$ cat src/rtl/piso_pkg.sv
// Shared types and helpers for the framed parallel-to-serial transmitter.
package piso_pkg;

  localparam int STATE_W = 3;

  typedef enum logic [STATE_W-1:0] {
    ST_IDLE  = 3'd0,
    ST_START = 3'd1,
    ST_BIT   = 3'd2,
    ST_STOP  = 3'd3,
    ST_END   = 3'd4
  } state_t;

  // Zero-extension of a narrower word leaves its XOR reduction unchanged.
  function automatic logic parity_bit(input logic [63:0] word, input logic odd);
    return (^word) ^ odd;
  endfunction

endpackage

$ cat src/rtl/piso_scl_div.sv
// Half-period divider: tick fires on the last sclk of every DIV-cycle window.
module piso_scl_div #(
  parameter int DIV = 2
) (
  input  logic sclk,
  input  logic rst,
  input  logic clear,
  output logic tick
);

  localparam int CW = (DIV > 1) ? $clog2(DIV) : 1;
  localparam logic [CW-1:0] LAST = CW'(DIV - 1);

  logic [CW-1:0] cnt;

  always_ff @(posedge sclk) begin
    if (rst || clear) begin
      cnt <= '0;
    end else if (cnt == LAST) begin
      cnt <= '0;
    end else begin
      cnt <= cnt + 1'b1;
    end
  end

  assign tick = (cnt == LAST) && !clear;

endmodule

$ cat src/rtl/piso_frame_tx.sv
// Framed serializer: START, DATA_W data bits, optional parity, STOP on a scl/sda pair.
module piso_frame_tx
  import piso_pkg::*;
#(
  parameter int DATA_W     = 8,
  parameter int DIV        = 2,
  parameter int MSB_FIRST  = 0,
  parameter int PARITY_EN  = 0,
  parameter int PARITY_ODD = 0
) (
  input  logic              sclk,
  input  logic              rst,
  input  logic [DATA_W-1:0] data,
  input  logic              d_valid,
  output logic              d_ready,
  output logic              scl,
  output logic              sda,
  output logic              busy,
  output logic              done
);

  localparam int N     = DATA_W + ((PARITY_EN != 0) ? 1 : 0);
  localparam int BW    = DATA_W + 1;
  localparam int CNT_W = $clog2(N + 1);
  localparam logic [CNT_W-1:0] LAST_CNT = CNT_W'(N);

  state_t            state;
  logic [BW-1:0]     shift;
  logic [BW-1:0]     load;
  logic [DATA_W-1:0] ordered;
  logic [CNT_W-1:0]  bit_cnt;
  logic              pend;
  logic              tick;
  logic              accept;

  assign accept = d_valid && d_ready;

  // Buffer is pre-ordered so the line always takes bit 0; parity sits above the data.
  always_comb begin
    ordered = '0;
    for (int i = 0; i < DATA_W; i++) begin
      ordered[i] = (MSB_FIRST != 0) ? data[DATA_W-1-i] : data[i];
    end
    load = {parity_bit(64'(data), PARITY_ODD != 0), ordered};
  end

  piso_scl_div #(.DIV(DIV)) u_div (
    .sclk  (sclk),
    .rst   (rst),
    .clear (state == ST_IDLE),
    .tick  (tick)
  );

  // pend marks the cycle after a scl fall, when sda is allowed to move.
  always_ff @(posedge sclk) begin
    if (rst) begin
      state   <= ST_IDLE;
      scl     <= 1'b1;
      sda     <= 1'b1;
      busy    <= 1'b0;
      done    <= 1'b0;
      d_ready <= 1'b0;
      pend    <= 1'b0;
      bit_cnt <= '0;
      shift   <= '0;
    end else begin
      done <= 1'b0;
      case (state)
        ST_IDLE: begin
          scl     <= 1'b1;
          sda     <= 1'b1;
          busy    <= 1'b0;
          pend    <= 1'b0;
          bit_cnt <= '0;
          if (accept) begin
            shift   <= load;
            d_ready <= 1'b0;
            busy    <= 1'b1;
            sda     <= 1'b0;
            state   <= ST_START;
          end else begin
            d_ready <= 1'b1;
          end
        end
        ST_START: begin
          if (tick) begin
            scl   <= 1'b0;
            pend  <= 1'b1;
            state <= ST_BIT;
          end
        end
        ST_BIT: begin
          if (pend) begin
            sda     <= shift[0];
            shift   <= {1'b0, shift[BW-1:1]};
            bit_cnt <= bit_cnt + 1'b1;
            pend    <= 1'b0;
          end else if (tick) begin
            if (!scl) begin
              scl <= 1'b1;
            end else begin
              scl  <= 1'b0;
              pend <= 1'b1;
              if (bit_cnt == LAST_CNT) begin
                state <= ST_STOP;
              end
            end
          end
        end
        ST_STOP: begin
          if (pend) begin
            sda  <= 1'b0;
            pend <= 1'b0;
          end else if (tick) begin
            scl   <= 1'b1;
            state <= ST_END;
          end
        end
        ST_END: begin
          if (tick) begin
            sda     <= 1'b1;
            done    <= 1'b1;
            busy    <= 1'b0;
            d_ready <= 1'b1;
            state   <= ST_IDLE;
          end
        end
        default: begin
          state   <= ST_IDLE;
          scl     <= 1'b1;
          sda     <= 1'b1;
          busy    <= 1'b0;
          d_ready <= 1'b0;
          pend    <= 1'b0;
          bit_cnt <= '0;
        end
      endcase
    end
  end

endmodule
$ cat config.mk
export PLATFORM = asap7
export DESIGN_NAME = piso_frame_tx
export DESIGN_NICKNAME = d
export VERILOG_FILES = /design/src/rtl/piso_pkg.sv /design/src/rtl/piso_scl_div.sv /design/src/rtl/piso_frame_tx.sv
export SDC_FILE = /design/constraint.sdc
export NUM_CORES = 1
export LEC_CHECK = 0
export ABC_AREA = 1
export BUFFER_PORTS_ARGS = -buffer_cell BUFx2_ASAP7_75t_R
export CAP_MARGIN = 20
export CORE_MARGIN = 1
export CORE_UTILIZATION = 45
export CORNER = WC
export DETAILED_ROUTE_END_ITERATION = 7
export PLACE_DENSITY = 0.7
export SLEW_MARGIN = 20
export SYNTH_ARGS = -nofsm -noshare
export SYNTH_HDL_FRONTEND = slang
export SYNTH_SLANG_ARGS = --single-unit
$ cat constraint.sdc
# times in ps, capacitances in fF
create_clock -name sclk -period 470 [get_ports sclk]
set_clock_uncertainty 5 [all_clocks]
set_input_delay 70.5 -clock sclk [delete_from_list [all_inputs] [get_ports sclk]]
set_output_delay 70.5 -clock sclk [all_outputs]
set_load 0.5 [all_outputs]
==> results of run 1 <==
[power breakdown]
group          internal (mW)  total (mW)  switching [mW]
sequential            0.0707      0.0814          0.0106
combinational         0.0497       0.117          0.0672
clock                0.00677      0.0202          0.0134
total                  0.127       0.219          0.0912
[cell usage after synthesis, types with 5 or more instances]
| master | count |
|---|---|
| NOR2x2 | 5 |
| AOI211x1 | 9 |
| OAI21x1 | 11 |
| NAND3x1 | 6 |
| OA21x2 | 17 |
| NOR2x1 | 10 |
| AND2x2 | 5 |
| AOI21x1 | 13 |
| NAND2x1 | 20 |
| INVx1 | 19 |
| DFFHQNx1 | 23 |
| AO21x1 | 6 |
[final cells by class]
cell class,instances,share of cell area (%)
repair buffers,20,5.78
flip-flops and latches,23,25.8
well taps,52,5.84
clock buffers,4,1.12
inverters,23,4.21
multi-input cells,127,57.2
[routing by layer]
layer	vias up	track usage [%]	share of wire (%)
M5	0	1.37	3.5
M2	807	12.7	44
M6	0	0	0
M1	631	-	-
M3	45	10.7	46
M4	10	1.78	6.0
M7	-	0	0
[registers in the layout (all words and copies together), names as in the netlist]
| signal | cells |
|---|---|
| shift | 9 |
| sda | 1 |
| pend | 1 |
| state | 3 |
| busy | 1 |
| done | 1 |
| u_div.cnt | 1 |
| d_ready | 1 |
| scl | 1 |
| bit_cnt | 4 |
[metrics by stage]
| step | total power, mW | worst slack (ps) |
|---|---|---|
| 2_1_floorplan | 0.194 | 123 |
| 3_3_place_gp | 0.201 | 75.7 |
| 3_5_place_dp | 0.201 | 72.9 |
| 4_1_cts | 0.220 | 63.2 |
| 5_1_grt | 0.227 | 46.7 |
| 6_report | 0.219 | 64.6 |
[cells in the final DEF (no fill, tap or decap), types with 2 or more instances in the layout]
cell type / n
DFFHQNx1: 23
BUFx2: 23
NAND2x1: 20
INVx1: 19
OA21x2: 17
AOI21x1: 13
OAI21x1: 11
NOR2x1: 10
AOI211x1: 9
AO21x1: 6
NAND3x1: 6
NOR2x2: 5
AND2x2: 5
AND3x1: 4
NAND2x2: 4
XOR2x2: 4
INVx2: 3
NOR3x1: 3
OR3x1: 2
XNOR2x2: 2
[worst max-delay path, stage by stage, from the launching register on]
cell and delay [ps]:
DFFHQNx1 148, NOR2x2 65, INVx4 30, BUFx5 56
NAND2x1 20, OA21x2 30, AOI211x1 22
[final timing paths]
kind / start / to / slack, ps / cells after the start
min: data[7] / shift[7] / 56 / 4
max: state[1] / shift[0] / 65 / 6
max reg2reg: state[1] / shift[0] / 65 / 6
min reg2reg: d_ready / d_ready / 88 / 1
[cell families (layout without fill, tap and decap cells)]
logic type	Yosys count	in the layout	share of synthesized area, %
compound gates	59	59	29.4
xor+xnor	6	6	4.00
buf+inv	33	47	10.4
flops	23	23	27.8
simple gates	62	62	28.3
==> results.sh, run 1 <==
export IMPL_netlist_area_um2=24.1
export IMPL_place_area_um2=25.7
export IMPL_synth_area_leader_cell="DFFHQNx1"
export IMPL_grt_usage_pct=5.47
export IMPL_numPlacedInstances=245
export IMPL_cts_resized=0
export IMPL_drive_above_1_share_pct=35.0
export IMPL_multi_input_area_um2=14.9
export IMPL_gp_congestion=0.511
export IMPL_n_antenna_cell=0
export IMPL_drc=0
export IMPL_setup_viol=0
export IMPL_grt_pass1_wl_um=623
export IMPL_cts_tree="done"
export IMPL_yosys_area_top_type_share_pct=27.8
export IMPL_whs_ps=55.6
export IMPL_worst_pin_slew_ps=174
export IMPL_areaGrowthSynthToFinish_pct=7.87
export IMPL_synth_net_count=194
export IMPL_n_fill_cell=293
export IMPL_relSlewSlack_pct=45.6
export IMPL_ant_nets=0
export IMPL_die_w_um=9.32
export IMPL_rsz0062_at_grt="no"
export IMPL_die_area_um2=86.8
export IMPL_avgSynthCellArea_um2=0.132
export IMPL_seq_area_um2=6.71
export IMPL_port_buffers=15
export IMPL_fin_tns_setup_ps=0
export IMPL_yosysSeqAreaShare_pct=27.8
export IMPL_min_period_over_period_pct=86.2
export IMPL_first_iter_violations=20
export IMPL_post_route_util_pct=50.8
export IMPL_dr_pass1_iters=2
export IMPL_grt_max_degree=22
export IMPL_path_class="reg2reg"
export IMPL_power_density_nw_per_um2=8420
export IMPL_finalHoldViolCount=0
export IMPL_endpoint_kind="register"
export IMPL_fin_crit_ps=405
export IMPL_cts_htree_levels=1
export IMPL_ctsHoldBuffers=0
export IMPL_io_pins=16
export IMPL_crit_fanout=17
export IMPL_cts_buffers=3
export IMPL_synth_flop_cell="DFFHQNx1"
export IMPL_ir_drop_mv=2.29
export IMPL_ys_warn_count=1
export IMPL_place_hpwl_um=291
export IMPL_drt_total_wl_um=367
export IMPL_cp_required_ps=512
export IMPL_status="completed"
export IMPL_cts_root_buf="BUFx2"
export IMPL_vias_per_cell=6.00
export IMPL_worstPathArrival_ps=447
export IMPL_synth_cells=183
export IMPL_clock_sinks=23
export IMPL_ys_seq_elements=23
export IMPL_first_global_vias=1481
export IMPL_vias=1493
export IMPL_die_y_um=9.32
export IMPL_clk_pin_slew_ps=60
export IMPL_max_freq_ghz=2.47
export IMPL_wl_per_cell_um=1.47
export IMPL_yosys_top_cells_area="DFFHQNx1, NAND2x1, OA21x2"
export IMPL_m2_length_um=161
export IMPL_ys_async_sr_fraction_pct=0
export IMPL_cap_violations=0
export IMPL_clkLatencyLatePin_ps=71
export IMPL_cellLeakagePower_nw=283
export IMPL_final_cell_area_um2=26.0
export IMPL_stdcell_count=249
export IMPL_wl_m3_um=170
export IMPL_clock_path_buffers=2
export IMPL_synthDistinctLibCells=30
export IMPL_min_path_type="in2reg"
export IMPL_maxSlewViolCount=0
export IMPL_start_kind="register"
export IMPL_fin_nets=209
export IMPL_core_area_um2=51.2
export IMPL_fp_row_count=26
export IMPL_start_util_pct=47.1
export IMPL_cts_setup_buffers=0
export IMPL_detailroute_wirelength_m4_um=22
export IMPL_gr_total_overflow=0
No activity file was read; power rests on OpenSTA's default activity.
==> run 2, diff against run 1 <==
CTS_BUF_LIST = BUFx4_ASAP7_75t_R   (was default)
SYNTH_HIERARCHICAL = 1   (was default)
SYNTH_MINIMUM_KEEP_SIZE = 0   (was default)
==> results.sh, run 2 <==
export IMPL_ys_seq_elements=23
export IMPL_clk_pin_slew_ps=42
export IMPL_fp_row_count=27
export IMPL_max_stage_delay_ps=98
export IMPL_drc=0
export IMPL_worst_pin_slew_ps=141
export IMPL_cts_htree_levels=1
export IMPL_finalHoldViolCount=0
export IMPL_start_util_pct=45.8
export IMPL_yosysSeqAreaShare_pct=27.3
export IMPL_die_w_um=9.38
export IMPL_rsz0062_at_grt="no"
export IMPL_r2r_cells=11
export IMPL_hold_path_depth=4
export IMPL_start_kind="register"
export IMPL_min_period_over_period_pct=93.0
export IMPL_path_class="reg2reg"
export IMPL_largest_register_ff_count=9
export IMPL_ctsHoldBuffers=0
export IMPL_synthDistinctLibCells=29
export IMPL_avgSynthCellArea_um2=0.129
export IMPL_cts_root_buf="BUFx4"
export IMPL_regToRegEndpoint="state[0]"
export IMPL_cts_setup_buffers=0
export IMPL_grt_max_degree=18
export IMPL_vias=1506
export IMPL_wl_per_cell_um=1.46
export IMPL_cap_violations=0
export IMPL_fin_crit_ps=437
export IMPL_cp_required_ps=519
export IMPL_ys_async_sr_fraction_pct=0
export IMPL_ir_drop_mv=1.85
export IMPL_synth_cells=190
export IMPL_cts_tree="done"
export IMPL_core_area_um2=53.5
export IMPL_yosys_area_top_type_share_pct=27.3
export IMPL_gp_congestion=0.518
export IMPL_drt_total_wl_um=381
export IMPL_port_buffers=15
export IMPL_reg2reg_from="state[2]"
export IMPL_synth_net_count=201
export IMPL_cp_slowest_cell="DFFHQNx1"
export IMPL_fin_tns_setup_ps=0
export IMPL_cp_top_family="simple AND/OR/NAND/NOR gates"
export IMPL_clock_sinks=23
export IMPL_dr_pass1_iters=2
export IMPL_relSlewSlack_pct=55.9
export IMPL_power_density_nw_per_um2=9170
export IMPL_synth_common_cells="DFFHQNx1, NAND2x1, OA21x2"
export IMPL_netlist_area_um2=24.5
export IMPL_hold_end="shift[0]"
export IMPL_path_common_cell="INVx2"
export IMPL_place_hpwl_um=313
export IMPL_rrSetupSlack_ps=33
export IMPL_clock_path_buffers=2
export IMPL_fin_nets=219
export IMPL_first_iter_violations=23
export IMPL_grt_usage_pct=5.81
export IMPL_die_y_um=9.38
export IMPL_worstPathArrival_ps=486
export IMPL_setup_viol=0
export IMPL_max_freq_ghz=2.29
export IMPL_final_cell_mix="DFFHQNx1, BUFx2, NAND2x1, OA21x2, OAI21x1"
export IMPL_synth_area_leader_cell="DFFHQNx1"
export IMPL_areaGrowthSynthToFinish_pct=9.80
export IMPL_n_antenna_cell=0
export IMPL_cellLeakagePower_nw=306
export IMPL_cp_cell_sequence="NAND2x2 -> INVx3 -> NAND2x2 -> INVx2 -> NOR2x1 -> INVx2 -> OAI21x1 -> OAI21x1 -> INVx2 -> NAND3x1 -> AOI21x1"
export IMPL_reg_top3="shift x9, bit_cnt x4, state x3"
export IMPL_die_area_um2=88.1
export IMPL_min_from="data[0]"
export IMPL_cts_buffers=3
export IMPL_vias_per_cell=5.77
export IMPL_clkLatencyLatePin_ps=78
export IMPL_maxSlewViolCount=0
export IMPL_crit_buf_inv=4
export IMPL_first_global_vias=1501
export IMPL_endpoint_kind="register"
export IMPL_yosys_top_cells_area="DFFHQNx1, OAI21x1, OA21x2"
export IMPL_synth_most_common_cell="DFFHQNx1"
export IMPL_largest_register="shift"
export IMPL_synth_flop_cell="DFFHQNx1"
export IMPL_whs_ps=44.7
export IMPL_final_common_cell="DFFHQNx1"
export IMPL_cts_resized=0
export IMPL_grt_pass1_wl_um=654
export IMPL_ys_warn_count=33
export IMPL_ant_nets=0
export IMPL_gr_total_overflow=0
export IMPL_crit_fanout=4
export IMPL_status="completed"
export IMPL_min_path_type="in2reg"
export IMPL_drive_above_1_share_pct=38.6
export IMPL_io_pins=16
run 2: changes by cell type in the layout (fill, tap and decap cells not counted), moves of 3 or more:
cell and change:
INVx2 +6, OAI21x1 +6, BUFx4 +3, INVx1 -3
run 2: cells by family after synthesis:
logic type,synth area share (%)
flip-flops,27.3
XOR/XNOR,5.23
AND/OR/NAND/NOR,25.8
AO/OA/AOI/OAI,31.0
buffers and inverters,10.7
run 2: worst max-delay path by stage:
| stage | start | to | cells past startpoint |
|---|---|---|---|
| after floorplan | state[2] | state[0] | 12 |
| after global placement | state[2] | pend | 10 |
| after detailed placement | state[2] | sda | 11 |
| after CTS | state[2] | state[0] | 11 |
| after global routing | state[2] | state[0] | 11 |
| final | state[2] | state[0] | 11 |
run 2: per-stage QoR:
| step | total power [mW] | setup WS (ps) | utilization [%] | area (um^2) | instances |
|---|---|---|---|---|---|
| floorplan | 0.214 | 5.33 | - | 24.6 | 190 |
| global placement | 0.225 | 25.9 | 49.6 | 26.6 | 257 |
| detailed placement | 0.225 | 23.8 | 49.6 | 26.6 | 257 |
| CTS | 0.248 | 17.8 | 50.3 | 26.9 | 261 |
| global route | 0.258 | 13.8 | 50.3 | 26.9 | 261 |
| finish | 0.247 | 33.0 | 50.3 | 26.9 | 261 |
run 2: worst register-to-register path: stages, from the launching register on:
cell,delay (ps)
DFFHQNx1,98
NAND2x2,33
INVx3,20
NAND2x2,32
INVx2,32
NOR2x1,28
INVx2,22
OAI21x1,33
OAI21x1,39
INVx2,31
NAND3x1,21
AOI21x1,20
run 2: power breakdown:
part / internal, mW / leakage, nW / total, mW / switching (mW)
combinational: 0.0590 / 238 / 0.142 / 0.0825
clock: 0.00952 / 5.66 / 0.0243 / 0.0147
sequential: 0.0716 / 62.5 / 0.0809 / 0.00927
run 2: layout make-up:
cell class	count	area, um^2
Tap cell	54	1.57
Timing Repair Buffer	22	1.60
Inverter	28	1.49
Fill cell	283	26.6
Multi-Input combinational cell	130	15.2
Sequential cell	23	6.71
Clock buffer	3	0.306
Clock inverter	1	0.0583
run 2: routing by layer:
layer / wire length, um / GRT usage, % / part of all wire (%)
M7: 0 / 0 / 0
M6: 0 / 0 / 0
M5: 9 / 1.90 / 2.4
M4: 19 / 1.44 / 5.0
M3: 190 / 12.2 / 50
M2: 161 / 12.4 / 42
==> run 3, diff against run 2 <==
BUFFER_PORTS_ARGS = -buffer_cell BUFx4_ASAP7_75t_R   (was -buffer_cell BUFx2_ASAP7_75t_R)
PLACE_DENSITY = default   (was 0.7)
==> results.sh, run 3 (same netlist as run 2, synthesis figures left out) <==
export IMPL_status="completed"
export IMPL_gr_total_overflow=0
export IMPL_fp_row_count=27
export IMPL_clkLatencyLatePin_ps=78
export IMPL_grt_usage_pct=5.97
export IMPL_clock_sinks=23
export IMPL_die_area_um2=88.1
export IMPL_worstPathArrival_ps=502
export IMPL_grt_max_degree=22
export IMPL_final_common_cell="DFFHQNx1"
export IMPL_numPlacedInstances=257
export IMPL_drc=0
export IMPL_cp_slowest_cell="DFFHQNx1"
export IMPL_whs_ps=41.1
export IMPL_gp_congestion=0.552
export IMPL_place_hpwl_um=322
export IMPL_cp_cell_sequence="NAND2x2 -> INVx3 -> NAND2x2 -> INVx1 -> NOR2x2 -> INVx2 -> NAND2x1 -> OAI21x1 -> NOR2x1 -> AOI21x1 -> NAND2x1"
export IMPL_rsz0062_at_grt="no"
export IMPL_crit_fanout=5
export IMPL_largest_register_ff_count=9
export IMPL_min_path_type="in2reg"
export IMPL_pre_cts_slack_ps=13.8
export IMPL_wl_per_cell_um=1.53
export IMPL_max_stage_delay_ps=101
export IMPL_n_antenna_cell=0
export IMPL_dr_pass1_iters=4
export IMPL_first_global_vias=1551
export IMPL_ir_drop_mv=2.94
export IMPL_final_cell_area_um2=27.5
export IMPL_cellLeakagePower_nw=321
export IMPL_final_cell_mix="DFFHQNx1, NAND2x1, OA21x2"
export IMPL_core_area_um2=53.5
export IMPL_cts_htree_levels=1
export IMPL_start_util_pct=45.8
export IMPL_maxSlewViolCount=0
export IMPL_io_pins=16
export IMPL_drt_total_wl_um=400
export IMPL_fin_nets=219
export IMPL_post_route_util_pct=51.3
export IMPL_die_y_um=9.38
export IMPL_die_w_um=9.38
export IMPL_power_density_nw_per_um2=9260
export IMPL_ctsHoldBuffers=0
export IMPL_fin_crit_ps=448
export IMPL_drive_above_1_share_pct=38.6
export IMPL_grt_pass1_wl_um=675
export IMPL_timing_final_ws_setup_ps=21.5
export IMPL_cts_root_buf="BUFx4"
export IMPL_areaGrowthSynthToFinish_pct=11.9
export IMPL_worst_pin_slew_ps=106
export IMPL_clock_path_buffers=2
export IMPL_min_period_over_period_pct=95.4
export IMPL_first_iter_violations=16
export IMPL_ant_nets=0
export IMPL_path_class="reg2reg"
export IMPL_cp_required_ps=523
export IMPL_cts_resized=0
export IMPL_reg_top3="shift x9, bit_cnt x4, state x3"
export IMPL_finalHoldViolCount=0
export IMPL_start_kind="register"
export IMPL_endpoint_kind="register"
export IMPL_fin_tns_setup_ps=0
export IMPL_clk_pin_slew_ps=41
export IMPL_cts_tree="done"
export IMPL_cts_buffers=3
export IMPL_place_area_um2=27.0
export IMPL_max_freq_ghz=2.23
export IMPL_vias_per_cell=6.07
export IMPL_finalPower_mw=0.254
export IMPL_relSlewSlack_pct=66.8
export IMPL_setup_viol=0
export IMPL_cts_setup_buffers=0
export IMPL_port_buffers=15
export IMPL_vias=1585
export IMPL_cap_violations=0
export IMPL_largest_register="shift"
export IMPL_stdcell_count=261
[run 3: metal layers]
layer | vias up | routed length [um] | global-route usage, %
M7 | - | 0 | 0
M1 | 652 | - | -
M3 | 60 | 205 | 12.7
M4 | 8 | 26 | 2.28
M2 | 865 | 159 | 12.5
M6 | 0 | 0 | 0
M5 | 0 | 9 | 1.31
[run 3: path summary, 6_finish.rpt]
path             from  endpoint  slack, ps  depth (start not counted)
max          state[2]       sda         22                         11
max reg2reg  state[2]       sda         22                         11
min               rst  shift[8]         41                          2
min reg2reg       sda       sda         87                          3
[run 3: area by class of cell]
cell class | instances | area [um^2]
tap | 54 | 1.57
clock buffer | 3 | 0.306
clock inverter | 1 | 0.0875
sequential | 23 | 6.71
fill | 282 | 26.1
multi-input combinational | 130 | 15.3
inverter | 28 | 1.47
timing repair buffer | 22 | 2.06
[run 3: power by group]
part | internal (mW) | switching, mW | total (mW)
Combinational | 0.0632 | 0.0844 | 0.148
Sequential | 0.0716 | 0.00949 | 0.0811
Clock | 0.00994 | 0.0153 | 0.0253
Total | 0.145 | 0.109 | 0.254
[run 3: worst max-delay path: cells and delay by family (launching register included)]
family          cells  cell delay, ps
flops               1             101
simple gates        6             178
buf+inv             3              87
compound gates      2              56
